## config.mk

```make
export PLATFORM = ihp-sg13g2
export DESIGN_NAME = gfx_pixel_addr_gen
export DESIGN_NICKNAME = d
export VERILOG_FILES = /design/src/rtl/gfx_pixel_addr_gen.sv
export SDC_FILE = /design/constraint.sdc
export NUM_CORES = 1
export LEC_CHECK = 0
export BUFFER_PORTS_ARGS = -buffer_cell sg13g2_buf_2
export CAP_MARGIN = 25
export CORE_MARGIN = 30
export CORE_UTILIZATION = 32
export CTS_CLUSTER_DIAMETER = 100
export CTS_CLUSTER_SIZE = 4
export DETAILED_ROUTE_END_ITERATION = 12
export SLEW_MARGIN = 5
export SYNTH_ARGS = -nofsm -noshare
export SYNTH_HDL_FRONTEND = slang
export SYNTH_SLANG_ARGS = --single-unit
```

## constraint.sdc

```tcl
create_clock -name clk_i -period 4.9 [get_ports clk_i]
set_input_delay 0.245 -clock clk_i [delete_from_list [all_inputs] [get_ports clk_i]]
set_output_delay 0.245 -clock clk_i [all_outputs]
set_load 0.01 [all_outputs]
```

## src/rtl/gfx_pixel_addr_gen.sv

```systemverilog
`default_nettype none
// ============================================================================
// Module   : gfx_pixel_addr_gen
// Purpose  : Three-stage pipelined (x,y) -> byte address, lane select,
//            split and clip flag generator for 8/16/24/32 bpp targets.
// Revision : 1.0 - initial release
// ============================================================================
module gfx_pixel_addr_gen #(
    parameter int POINT_W      = 16,
    parameter int ADDR_W       = 32,
    parameter int BUS_BYTES    = 4,
    parameter int TAG_W        = 8,
    parameter int DROP_CLIPPED = 1
) (
    input  logic                 clk_i,
    input  logic                 rst_i,
    input  logic [ADDR_W-1:0]    cfg_base_i,
    input  logic [POINT_W-1:0]   cfg_width_i,
    input  logic [1:0]           cfg_depth_i,
    input  logic                 clip_en_i,
    input  logic [POINT_W-1:0]   clip_x0_i,
    input  logic [POINT_W-1:0]   clip_y0_i,
    input  logic [POINT_W-1:0]   clip_x1_i,
    input  logic [POINT_W-1:0]   clip_y1_i,
    input  logic                 in_valid_i,
    output logic                 in_ready_o,
    input  logic [POINT_W-1:0]   in_x_i,
    input  logic [POINT_W-1:0]   in_y_i,
    input  logic [TAG_W-1:0]     in_tag_i,
    output logic                 out_valid_o,
    input  logic                 out_ready_i,
    output logic [ADDR_W-1:0]    out_addr_o,
    output logic [BUS_BYTES-1:0] out_sel_o,
    output logic                 out_split_o,
    output logic                 out_clipped_o,
    output logic [TAG_W-1:0]     out_tag_o,
    output logic                 busy_o
);

    localparam int          c_LANE_W    = $clog2(BUS_BYTES);
    localparam int          c_MASK_W    = 2 * BUS_BYTES;
    localparam logic [3:0]  c_BUS_BYTES = BUS_BYTES[3:0];

    // ------------------------------------------------------------------
    // Input-side arithmetic: sign-extend coordinates, y*width, clip test
    // ------------------------------------------------------------------
    logic [ADDR_W-1:0] w_xs;
    logic [ADDR_W-1:0] w_ys;
    logic [ADDR_W-1:0] w_wz;
    logic [ADDR_W-1:0] w_prod;
    logic              w_inside;
    logic              w_clip;
    logic              w_keep;

    assign w_xs   = {{(ADDR_W-POINT_W){in_x_i[POINT_W-1]}}, in_x_i};
    assign w_ys   = {{(ADDR_W-POINT_W){in_y_i[POINT_W-1]}}, in_y_i};
    assign w_wz   = {{(ADDR_W-POINT_W){1'b0}}, cfg_width_i};
    // Truncated product of two's complement operands is exact modulo 2^ADDR_W
    assign w_prod = w_ys * w_wz;

    assign w_inside = ($signed(in_x_i) >= $signed(clip_x0_i)) &&
                      ($signed(in_x_i) <= $signed(clip_x1_i)) &&
                      ($signed(in_y_i) >= $signed(clip_y0_i)) &&
                      ($signed(in_y_i) <= $signed(clip_y1_i));
    assign w_clip   = clip_en_i && !w_inside;
    // A dropped pixel is still handshaken but never occupies the pipeline
    assign w_keep   = !((DROP_CLIPPED != 0) && w_clip);

    // ------------------------------------------------------------------
    // Pipeline control: a stage may load when it is empty or draining
    // ------------------------------------------------------------------
    logic r_v1, r_v2, r_v3;
    logic w_rdy1, w_rdy2, w_rdy3;

    assign w_rdy3     = !r_v3 || out_ready_i;
    assign w_rdy2     = !r_v2 || w_rdy3;
    assign w_rdy1     = !r_v1 || w_rdy2;
    assign in_ready_o = w_rdy1;
    assign busy_o     = r_v1 || r_v2 || r_v3;

    // ------------------------------------------------------------------
    // Stage 1 registers
    // ------------------------------------------------------------------
    logic [ADDR_W-1:0] r1_prod;
    logic [ADDR_W-1:0] r1_xs;
    logic [ADDR_W-1:0] r1_base;
    logic [1:0]        r1_depth;
    logic              r1_clip;
    logic [TAG_W-1:0]  r1_tag;

    // Stage 1: capture pixel with its configuration snapshot and clip result
    always_ff @(posedge clk_i) begin
        if (rst_i) begin
            r_v1     <= 1'b0;
            r1_prod  <= '0;
            r1_xs    <= '0;
            r1_base  <= '0;
            r1_depth <= '0;
            r1_clip  <= 1'b0;
            r1_tag   <= '0;
        end else if (w_rdy1) begin
            r_v1     <= in_valid_i && w_keep;
            r1_prod  <= w_prod;
            r1_xs    <= w_xs;
            r1_base  <= cfg_base_i;
            r1_depth <= cfg_depth_i;
            r1_clip  <= w_clip;
            r1_tag   <= in_tag_i;
        end
    end

    // ------------------------------------------------------------------
    // Stage 2 registers
    // ------------------------------------------------------------------
    logic [ADDR_W-1:0] r2_offs;
    logic [ADDR_W-1:0] r2_base;
    logic [1:0]        r2_depth;
    logic              r2_clip;
    logic [TAG_W-1:0]  r2_tag;

    // Stage 2: pixel offset = y*width + x
    always_ff @(posedge clk_i) begin
        if (rst_i) begin
            r_v2     <= 1'b0;
            r2_offs  <= '0;
            r2_base  <= '0;
            r2_depth <= '0;
            r2_clip  <= 1'b0;
            r2_tag   <= '0;
        end else if (w_rdy2) begin
            r_v2     <= r_v1;
            r2_offs  <= r1_prod + r1_xs;
            r2_base  <= r1_base;
            r2_depth <= r1_depth;
            r2_clip  <= r1_clip;
            r2_tag   <= r1_tag;
        end
    end

    // ------------------------------------------------------------------
    // Stage 3 combinational: scale by bytes per pixel, lane and split
    // ------------------------------------------------------------------
    logic [ADDR_W-1:0]   w_scaled;
    logic [ADDR_W-1:0]   w_addr;
    logic [c_LANE_W-1:0] w_lane;
    logic [2:0]          w_bpp;
    logic [c_MASK_W-1:0] w_mask;
    logic [c_MASK_W-1:0] w_mask_sh;
    logic [3:0]          w_lane_ext;
    logic [3:0]          w_sum;
    logic                w_split;

    // Byte scaling and the unshifted lane mask for the pixel depth
    always_comb begin
        w_scaled = r2_offs;
        w_mask   = '0;
        case (r2_depth)
            2'd0: begin
                w_scaled    = r2_offs;
                w_mask[3:0] = 4'b0001;
            end
            2'd1: begin
                w_scaled    = r2_offs << 1;
                w_mask[3:0] = 4'b0011;
            end
            2'd2: begin
                w_scaled    = (r2_offs << 1) + r2_offs;
                w_mask[3:0] = 4'b0111;
            end
            default: begin
                w_scaled    = r2_offs << 2;
                w_mask[3:0] = 4'b1111;
            end
        endcase
    end

    assign w_bpp      = {1'b0, r2_depth} + 3'd1;
    assign w_addr     = r2_base + w_scaled;
    assign w_lane     = w_addr[c_LANE_W-1:0];
    assign w_mask_sh  = w_mask << w_lane;
    assign w_lane_ext = {{(4-c_LANE_W){1'b0}}, w_lane};
    assign w_sum      = w_lane_ext + {1'b0, w_bpp};
    assign w_split    = (w_sum > c_BUS_BYTES);

    // Stage 3: registered outputs, held while the consumer stalls
    always_ff @(posedge clk_i) begin
        if (rst_i) begin
            r_v3          <= 1'b0;
            out_addr_o    <= '0;
            out_sel_o     <= '0;
            out_split_o   <= 1'b0;
            out_clipped_o <= 1'b0;
            out_tag_o     <= '0;
        end else if (w_rdy3) begin
            r_v3          <= r_v2;
            out_addr_o    <= w_addr;
            out_sel_o     <= w_mask_sh[BUS_BYTES-1:0];
            out_split_o   <= w_split;
            out_clipped_o <= r2_clip;
            out_tag_o     <= r2_tag;
        end
    end

    assign out_valid_o = r_v3;

endmodule
`default_nettype wire

```

After elaboration in Yosys (flattened, before gate mapping)
Index checks and enable logic that the tools add are counted.
{"block": "totals", "register_bits": 215, "out_inout_bits": 49, "elab_cells": 51}
{"block": "classes", "n_addsub": 5, "mul": 1, "magnitude_cmp": 5, "eq_ne": 2, "n_shift": 1, "n_mux": 2, "n_reduce_logical": 16}
{"op": "$add A32 B32 Y32", "count": 3}
{"op": "$pmux W32 S3", "count": 1}
{"op": "$ge A16 B16 Y1", "count": 2}
{"op": "$le A16 B16 Y1", "count": 2}
{"op": "$mul A16 B17 Y32", "count": 1}
{"op": "$pmux W4 S3", "count": 1}
{"op": "$logic_and A1 B1 Y1", "count": 5}
{"op": "$logic_not A1 Y1", "count": 5}
{"op": "$logic_or A1 B1 Y1", "count": 5}
{"op": "$add A2 B3 Y4", "count": 1}
{"op": "$gt A4 B3 Y1 const B", "count": 1}
{"op": "$shl A4 B2 Y4", "count": 1}
{"op": "$add A2 B1 Y3 const B", "count": 1}
{"op": "$eq A2 B1 Y1 const B", "count": 1}
{"op": "$eq A2 B2 Y1 const B", "count": 1}
{"op": "$logic_not A2 Y1", "count": 1}

Depth between registers and ports, before layout
Gate-level depths: netlist (run 1).
{"block": "depth", "ltp_word": 8, "depth_mapped": 39, "mapped_depth_nobuf": 28}

Worst setup path after synthesis (run 1)
OpenSTA, ideal clock, no wires.
{"block": "synth_path", "kind": "input to register", "from": "input cfg_width_i[5]", "to": "register r1_prod[27]", "setup_ns": 0.125, "t_arrival_ns": 4.108, "path_slack_ns": 0.667, "stages": 34, "cell_sequence": "buf_4 nand2_2 xor2_1 xor2_1 xnor2_1 xor2_1 buf_8 xnor2_1 xor2_1 buf_8 nand4_1 nand4_1 xnor2_1 xnor2_1 and4_1 buf_4 a221oi_1 o21ai_1 a21o_2 a221oi_1 o21ai_1 a21oi_2 o21ai_1 buf_4 a221oi_1 buf_4 a21oi_2 o21ai_1 a21oi_2 nand2b_1 a21oi_2 xnor2_1 nand2_2 a21oi_2"}
{"block": "synth_between", "elab_chain_cells": 1}
{"element": "start: declaration", "line": "18", "source": "input logic [POINT_W-1:0] cfg_width_i,"}
{"element": "$mul A16 B17 Y32", "line": "59", "source": "assign w_prod = w_ys * w_wz;"}
{"element": "end signal: assignment", "line": "103", "source": "r1_prod <= w_prod;"}
{"element": "end: declaration", "line": "84", "source": "logic [ADDR_W-1:0] r1_prod;"}
Every way passes these cells.
A chain may end at the register's enable or synchronous reset.

Worst setup path after layout (run 1)
{"block": "layout_path", "from": "register r2_offs[2]", "to": "register out_addr_o[31]"}
{"block": "layout_between", "elab_chain_cells": 3}
{"element": "start: declaration", "line": "115", "source": "logic [ADDR_W-1:0] r2_offs;"}
{"element": "start signal: assignment", "line": "132", "source": "r2_offs <= r1_prod + r1_xs;"}
{"element": "$add A32 B32 Y32", "line": "167", "source": "w_scaled = (r2_offs << 1) + r2_offs;"}
{"element": "$pmux W32 S3 *", "line": "157", "source": "case (r2_depth)"}
{"element": "$add A32 B32 Y32 *", "line": "178", "source": "assign w_addr = r2_base + w_scaled;"}
{"element": "end signal: assignment", "line": "196", "source": "out_addr_o <= w_addr;"}
{"element": "end: declaration", "line": "32", "source": "output logic [ADDR_W-1:0] out_addr_o,"}
Every way passes the cells marked *; elsewhere a longest branch is shown, timed or not.

==> impl_metrics.toml, run 1 <==
[status]
status = "complete, no violations"

[sta]
timing.final.crit_share = 0.9219
max_freq_mhz = 221.4
period_needed_ps = 4517
finalClockSkew_ps = 9.218
final_hold_viol_count = 0
drv_slew = 0
tightest_slew_ps = 499.0
drv_fanout = 0
fin_setup_tns_ps = 0
finalSetupViolations = 0
worst_slack_ps = 382.7
holdWs_ps = 145.4
slew_headroom = 0.8010

[routing]
drtAntennaViolNets = 0
route.detailed.drc = 0
wl_metal4_mm = 3.532
post_drt_wl_per_cell_um = 24.13
wl_metal2_mm = 61.88
drt_iter0_drc = 1629
totalWireLength_mm = 113.8
avgViaCountPerCell = 5.986
dr_total_vias = 28220
dr.pass1.iters = 5
dr_wl_metal3_mm = 48.30
top_layer = "Metal5"

[placement]
place_inst = 4634
place.gp.congestion = 0.5166
hpwl_mm = 95.58
port_buffers = 207
post-place-ws_ps = 39.30

[synthesis]
synth_cell_types = 38
synth_cells = 4328
yosysTopAreaCell = "dfrbpq_1"
synth-seq-cells = 215
synth-warning-count = 1
syn_area_per_cell_um2 = 11.51
synth_ff_type = "dfrbpq_1"
yosys-top-cells-area = "dfrbpq_1 21%, xnor2_1 13%, nand2_1 11%"
syn_area_mm2 = 0.04982
synth_top_area_share = 0.2114
seq_area_frac_synth = 0.2114

[job]
drv_cap = 0

[layout]
diodes = 0
nets = 4872
multi_input_area_mm2 = 0.03429
fin_cells = 4714
area_growth_pct = 9.972
drive_gt1_frac = 0.06597
regArea_mm2 = 0.01053
fillerInstances = 10410

[power_and_ir_drop]
p_leak_uw = 6.462
peakVddDrop_uv = 10290
p_total_uw = 11900
power_density_mw_per_mm2 = 217.2

[die]
fp.dieW_um = 454.6
fp.dieH_um = 454.6
rows = 104
initial_core_util = 0.3216
core_area_mm2 = 0.1549
tap_cells = 0
pin_count = 208
die_area_mm2 = 0.2066

[critical_path]
cp_slowest_cell = "o21ai_1"
arrival_ps = 4660
critical_path.max_stage_delay_ps = 330
crit_fanout = 8
crit_required_ps = 5040
setup.worst_path.class = "flop to flop"
crit_path_frequent_cell = "o21ai_1"
endpoint_kind = "flop"
crit_path_start_kind = "flop"

[clock_tree]
clkSinkCount = 215
cts_buffers = 63
tritoncts = "built"
clk_latency_ps = 280
clockRootBuffer = "buf_16"
htreeDepth = 3
path_clk_slew_ps = 20
clockBufferDepth = 3
hold_buffers = 0

[hold_path]
hp-class = "input pin to flop"

[grt]
grt_overflow = 0
antenna_found_initial = 2
track_usage = 0.06880
grt_start_max_net_pins = 9
grt_pass1_wl_mm = 176.7
grt_pass1_vias = 27450
==> worst max-delay path: cells and delay by family (launching register included) <==
family	cells	cell delay, ps
DFF	1	180
muxes	1	180
buffers and inverters	1	180
and+or+nand+nor	7	1040
AOI/OAI and AO/OA	20	2800
==> synth_stat cells, drive strengths merged (17+ instances only) <==
cell	n
nand2b	87
inv	167
xnor2	434
dfrbpq	215
and4	17
a22oi	92
mux2	27
or2	66
nand3	86
nand2	786
a221oi	65
or3	18
a21oi	403
nor2	414
and2	71
buf	462
nor2b	65
o21ai	385
nand4	74
xor2	154
nor3	111
a21o	76
==> state kept, by name (all words and copies together) (netlist names), 2 cells and up <==
| register | flops |
|---|---|
| r1_prod | 32 |
| r2_base | 32 |
| r2_depth | 2 |
| r1_depth | 2 |
| r1_tag | 8 |
| out_tag_o | 8 |
| r1_base | 32 |
| r2_offs | 32 |
| r2_tag | 8 |
| out_addr_o | 32 |
| out_sel_o | 4 |
| r1_xs | 16 |
==> path summary, 6_finish.rpt <==
path | to | slack (ps) | depth (start not counted) | start
setup reg to reg | out_addr_o[31] | 380 | 29 | r2_offs[2]
setup / recovery | out_addr_o[31] | 380 | 29 | r2_offs[2]
hold / removal | r1_base[28] | 150 | 3 | cfg_base_i[28]
hold reg to reg | r2_tag[6] | 290 | 2 | r2_tag[6]
==> through the flow <==
step	util	cell area (µm²)
after floorplan	-	51370
after global routing	0.3536	54780
after CTS	0.3529	54670
final	0.3536	54780
after global placement	0.3338	51720
after detailed placement	0.3338	51720
==> power breakdown <==
group	switching (µW)	internal [µW]	total, µW
Clock	714	1920	2640
Sequential	185	2810	2990
Combinational	3610	2660	6270
Total	4510	7390	11900
==> per-layer routing <==
layer / track usage / up-vias
Metal5: 0 / -
Metal4: 0.001121 / 6
Metal3: 0.1062 / 623
Metal1: - / 14990
Metal2: 0.1746 / 12600
==> layout by cell type (no fill, tap or decap) <==
master / netlist / layout
nand2_1: 779 / 779
xnor2_1: 434 / 434
nor2_1: 413 / 413
a21oi_1: 393 / 393
o21ai_1: 385 / 385
buf_1: 364 / 345
buf_2: 48 / 222
dfrbpq_1: 215 / 215
tiehi: 1 / 215
inv_1: 167 / 168
xor2_1: 154 / 154
nor3_1: 109 / 109
a22oi_1: 92 / 92
nand2b_1: 87 / 87
nand3_1: 86 / 86
a21o_1: 75 / 75
nand4_1: 74 / 74
and2_1: 71 / 71
or2_1: 66 / 66
a221oi_1: 65 / 65
buf_16: 4 / 65
nor2b_1: 63 / 63
mux2_1: 27 / 27
or3_1: 18 / 18
and4_1: 17 / 17
nor4_1: 15 / 15
and3_1: 15 / 15
nand3b_1: 13 / 13
a21oi_2: 10 / 10
or4_1: 7 / 7
nand2_2: 7 / 7
nor2b_2: 2 / 2
nor3_2: 2 / 2
mux4_1: 2 / 2
nor2_2: 1 / 1
a21o_2: 1 / 1
buf_8: 17 / 1
==> cell families (layout without fill, tap and decap cells) <==
family | after synthesis | after routing | synth area share
AOI/OAI and AO/OA | 1021 | 1021 | 0.2030
xor gates and xnor gates | 588 | 588 | 0.1713
buffers and inverters | 629 | 801 | 0.1002
DFF | 215 | 215 | 0.2114
muxes | 29 | 29 | 0.01136
other | 1 | 215 | 0.0001457
and+or+nand+nor | 1845 | 1845 | 0.3025
==> repair_timing <==
action / 4_1_cts / 5_1_grt
setup endpoints to repair: 0 / 4
gates resized for setup: 0 / 1
setup buffers: 0 / 14
==> layout make-up <==
cell class                 instances  area share
clock buffer                      65     0.05382
tie                              215     0.02848
multi-input combinational       3483      0.6259
timing repair buffer             568     0.08290
clock inverter                     1  0.00009936
sequential                       215      0.1923
inverter                         167     0.01659
Note: power is estimated with default switching activity, not from simulation.
==> inputs of run 2 (changes only) <==
Settings changed: TNS_END_PERCENT set to 50.
Clock period 4.9 ns to 5.2 ns, I/O delays scaled along.
==> run 2 against run 1 <==
Effect of this change:
- non-clock buffer count fell by 38
- flip-flop and latch count unchanged
- core utilization decreased by 0.20 points
- clock skew rose by 2.9 ps
- sequential share of layout area rose by 0.11 points
- power decreased by 6.9%
- critical path type is now input pin to flop
- wire length fell by 1.5%
- first-iteration DRC count shrank 14%
==> impl_metrics.toml, run 2 (same netlist as run 1, synthesis figures left out) <==
[sta]
finalSetupViolations = 0
finalClockSkew_ps = 12.15
max_freq_mhz = 210.5
drv_fanout = 0
timing.final.crit_share = 0.9135
final_hold_viol_count = 0
fin_setup_tns_ps = 0
holdWs_ps = 162.5
drv_slew = 0
period_needed_ps = 4750
rsz0062_at_grt = "no"
tightest_slew_ps = 517.6
slew_headroom = 0.7936

[clock_tree]
path_clk_slew_ps = 20
hold_buffers = 0
cts_resized = 0
cts_buffers = 63
clk_latency_ps = 280
clkSinkCount = 215
post_cts.repair.setup_buffers = 0
htreeDepth = 3
clockBufferDepth = 3
tritoncts = "built"
clockRootBuffer = "buf_16"

[critical_path]
setup.worst_path.class = "input pin to flop"
crit_fanout = 7
startpoint = "cfg_width_i[3]"
arrival_ps = 4910
crit_path_start_kind = "input pin"
crit_path_frequent_cell = "o21ai_1"
endpoint_kind = "flop"
r2r_start = "r2_depth[1]"
crit_required_ps = 5360
cp_slowest_cell = "a221oi_1"
critical_path.max_stage_delay_ps = 280

[grt]
track_usage = 0.06783
grt_pass1_wl_mm = 174.4
grt_overflow = 0
antenna_found_initial = 1
grt_start_max_net_pins = 9
grt_pass1_vias = 27290

[power_and_ir_drop]
seq_power_share = 0.255
switching_share = 0.3803
power_frac_comb = 0.521
p_clk_frac = 0.225
p_leak_uw = 6.484
p_sw_uw = 4215
p_int_uw = 6862
power_density_mw_per_mm2 = 203.5
peakVddDrop_uv = 11150

[routing]
dr_total_vias = 27990
post_drt_wl_per_cell_um = 23.96
dr_wl_metal3_mm = 48.00
drtAntennaViolNets = 0
drt_iter0_drc = 1400
wl_metal4_mm = 2.790
totalWireLength_mm = 112.0
route.detailed.drc = 0
dr.pass1.iters = 6
wl_metal2_mm = 61.21
avgViaCountPerCell = 5.987

[status]
status = "complete, no violations"

[hold_path]
min_from = "cfg_base_i[15]"
hp-class = "input pin to flop"

[placement]
place.gp.congestion = 0.5148
hpwl_mm = 94.06
port_buffers = 207

[die]
pin_count = 208
die_area_mm2 = 0.2066
rows = 104
initial_core_util = 0.3216
core_area_mm2 = 0.1549
fp.dieW_um = 454.6
tap_cells = 0
fp.dieH_um = 454.6

[layout]
area_growth_pct = 9.357
final_cell_mix = "779 x nand2_1, 434 x xnor2_1, 413 x nor2_1"
fin_util = 0.3516
nets = 4834
diodes = 0
drive_gt1_frac = 0.06459
final_common_cell = "nand2_1"
regArea_mm2 = 0.01053
multi_input_area_mm2 = 0.03429
fillerInstances = 10390

[job]
drv_cap = 0
==> run 2: cell types whose count changed in the layout (fill, tap and decap cells not counted), sizes merged <==
cell and change:
buf -38
==> run 2: stage by stage <==
stage               cell area [µm²]  power [µW]  worst slack, ps  std cells
floorplan                     51370        7668            952.4       4542
finish                        54480       11080            449.8       4676
CTS                           54480       11130            543.0       4676
global route                  54480       11930            3.616       4676
global placement              51520        8506            257.6       4610
detailed placement            51520        8610            239.4       4610
==> run 2: final cells by class <==
type,instances,area share
Clock buffer,65,0.05412
Clock inverter,1,0.00009992
Inverter,167,0.01669
Multi-Input combinational cell,3483,0.6294
Sequential cell,215,0.1933
Tie cell,215,0.02864
Timing Repair Buffer,530,0.07774
==> run 2: critical path: cells and delay by family <==
family	cells	cell delay, ps
XOR/XNOR	3	490
AO/OA/AOI/OAI	17	2680
buffers and inverters	4	560
AND/OR/NAND/NOR	7	890
==> run 2: path summary, 6_finish.rpt <==
check | to | slack [ps] | depth (start not counted)
setup / recovery | r1_prod[29] | 450 | 31
hold / removal | r1_base[15] | 160 | 3
setup reg to reg | out_addr_o[31] | 710 | 29
hold reg to reg | r2_tag[2] | 290 | 2
==> run 2: metal layers <==
layer / GRT usage / share of wire
Metal3: 0.1064 / 0.43
Metal4: 0.0006004 / 0.025
Metal5: 0 / 0.00034
Metal2: 0.1705 / 0.55
==> run 2: power by group through the flow <==
stage,Sequential [µW],Combinational (µW),Clock (µW)
global placement,2830,5670,0
global route,2850,6500,2580
detailed placement,2840,5770,0
CTS,2830,5790,2510
finish,2820,5770,2490
floorplan,2710,4960,0
==> inputs of run 3 (changes only) <==
--- a/config.mk
+++ b/config.mk
@@ -8,5 +8,5 @@
 export BUFFER_PORTS_ARGS = -buffer_cell sg13g2_buf_2
 export CAP_MARGIN = 25
-export CORE_MARGIN = 30
+export CORE_MARGIN = 22
 export CORE_UTILIZATION = 32
 export CTS_CLUSTER_DIAMETER = 100
==> constraint.sdc (replaced) <==
create_clock -name clk_i -period 5.2 [get_ports clk_i]
set_input_delay 1.04 -clock clk_i [delete_from_list [all_inputs] [get_ports clk_i]]
set_output_delay 1.04 -clock clk_i [all_outputs]
set_load 0.01 [all_outputs]
==> run 3 against run 2 <==
Effect of this change:
- core utilization rose by 2.9 points
- flip-flop and latch count did not move
- largest cell class unchanged
- register-to-register slack got worse by 90 ps
- highest routed layer unchanged
- hold slack improved by 120 ps
- die area fell by 6.9%
==> impl_metrics.toml, run 3 (same netlist as run 1, synthesis figures left out) <==
[grt]
track_usage = 0.07584
grt_pass1_vias = 28780
antenna_found_initial = 0
grt_start_max_net_pins = 9
grt_pass1_wl_mm = 180.2
grt_overflow = 0

[routing]
totalWireLength_mm = 116.2
dr_total_vias = 29690
post_drt_wl_per_cell_um = 22.54
drt_iter0_drc = 1410
route.detailed.drc = 0
dr.pass1.iters = 7
drtAntennaViolNets = 0
avgViaCountPerCell = 5.760

[sta]
final_hold_viol_count = 0
finalClockSkew_ps = 23.86
drv_fanout = 0
slew_headroom = 0.8208
timing.final.crit_share = 0.9852
max_freq_mhz = 195.2
tightest_slew_ps = 449.4
rsz0062_at_grt = "yes"
period_needed_ps = 5123
finalSetupViolations = 0
drv_slew = 0
worst_slack_ps = 76.85

[power_and_ir_drop]
peakVddDrop_uv = 9023
p_total_uw = 11820
power_density_mw_per_mm2 = 200.6
p_leak_uw = 6.246

[layout]
nets = 5311
final_area_mm2 = 0.05895
diodes = 0
fin_util = 0.3805
drive_gt1_frac = 0.08537
multi_input_area_mm2 = 0.03441
area_growth_pct = 18.33
regArea_mm2 = 0.01053
final_cell_mix = "771 x nand2_1, 682 x buf_1, 434 x xnor2_1"
final_common_cell = "nand2_1"
fillerInstances = 10260

[job]
drv_cap = 0

[die]
initial_core_util = 0.3216
tap_cells = 0
fp.dieW_um = 438.6
core_area_mm2 = 0.1549
pin_count = 208
die_area_mm2 = 0.1923
fp.dieH_um = 438.6
rows = 104

[clock_tree]
clk_latency_ps = 290
htreeDepth = 3
clockRootBuffer = "buf_16"
clkSinkCount = 215
clockBufferDepth = 3
hold_buffers = 0
tritoncts = "built"
path_clk_slew_ps = 20
cts_buffers = 64

[critical_path]
setup.worst_path.class = "input pin to flop"
r2r_slack_ps = 620
r2r_cells = 29
arrival_ps = 5280
critical_path.max_stage_delay_ps = 240
endpoint_kind = "flop"
reg2reg_to = "out_addr_o[31]"
cp_slowest_cell = "a221oi_1"
crit_required_ps = 5360
r2r_start = "r2_offs[2]"
crit_path_start_kind = "input pin"
crit_fanout = 6

[status]
status = "complete, no violations"

[hold_path]
min_from = "out_tag_o[1]"
hold_depth = 2
hold_path_end = "out_tag_o[1]"
hp-class = "flop to flop"

[placement]
hpwl_mm = 97.12
port_buffers = 207
place.gp.congestion = 0.5150
place_area_mm2 = 0.05483
post-place-ws_ps = -320.3
run 3: how the worst max path moves through the flow:
stage,from,to
final,in_y_i[4],r1_prod[27]
after global routing,cfg_width_i[6],r1_prod[30]
after CTS,cfg_width_i[2],r1_prod[29]
after detailed placement,cfg_width_i[2],r1_prod[29]
after global placement,cfg_width_i[2],r1_prod[29]
after floorplan,cfg_width_i[5],r1_prod[27]
run 3: cell type report:
cell class | count | area share
multi-input cells | 3483 | 0.5837
flip-flops and latches | 215 | 0.1787
repair buffers | 1006 | 0.1454
clock buffers | 65 | 0.05002
tie cells | 215 | 0.02647
inverters | 167 | 0.01542
clock inverters | 3 | 0.0003386
run 3: metal layers:
| layer | wire length [µm] | vias to the layer above | part of all wire | track usage |
|---|---|---|---|---|
| Metal4 | 3246 | 2 | 0.028 | 0.0002410 |
| Metal3 | 50070 | 595 | 0.43 | 0.1207 |
| Metal5 | 4 | - | 0.000034 | 0 |
| Metal2 | 62870 | 13220 | 0.54 | 0.1890 |
| Metal1 | - | 15870 | - | - |
run 3: power breakdown:
part / switching [µW] / internal, µW
logic: 3560 / 2950
registers: 177 / 2640
clock network: 676 / 1810
run 3: critical path, delay by kind of cell:
family | cells | cell delay [ps]
buffers and inverters | 6 | 600
AND/OR/NAND/NOR | 5 | 440
XOR/XNOR | 9 | 1360
AO/OA/AOI/OAI | 14 | 1830
run 3: what timing repair did:
action / 4_1_cts / 5_1_grt
endpoints found under the hold margin: 0 / 0
setup endpoints to repair: 3 / 9
pin swaps: 0 / 96
setup buffers: 0 / 68
resized for setup: 1 / 117
run 3: per-stage QoR:
stage	cells	TNS [ps]	hold WS [ps]
2_1_floorplan	4542	0	272.9
3_3_place_gp	5019	-1046	282.8
3_5_place_dp	5019	-1799	285.6
4_1_cts	5087	0	288.6
5_1_grt	5154	-1040	283.9
6_report	5154	0	287.2
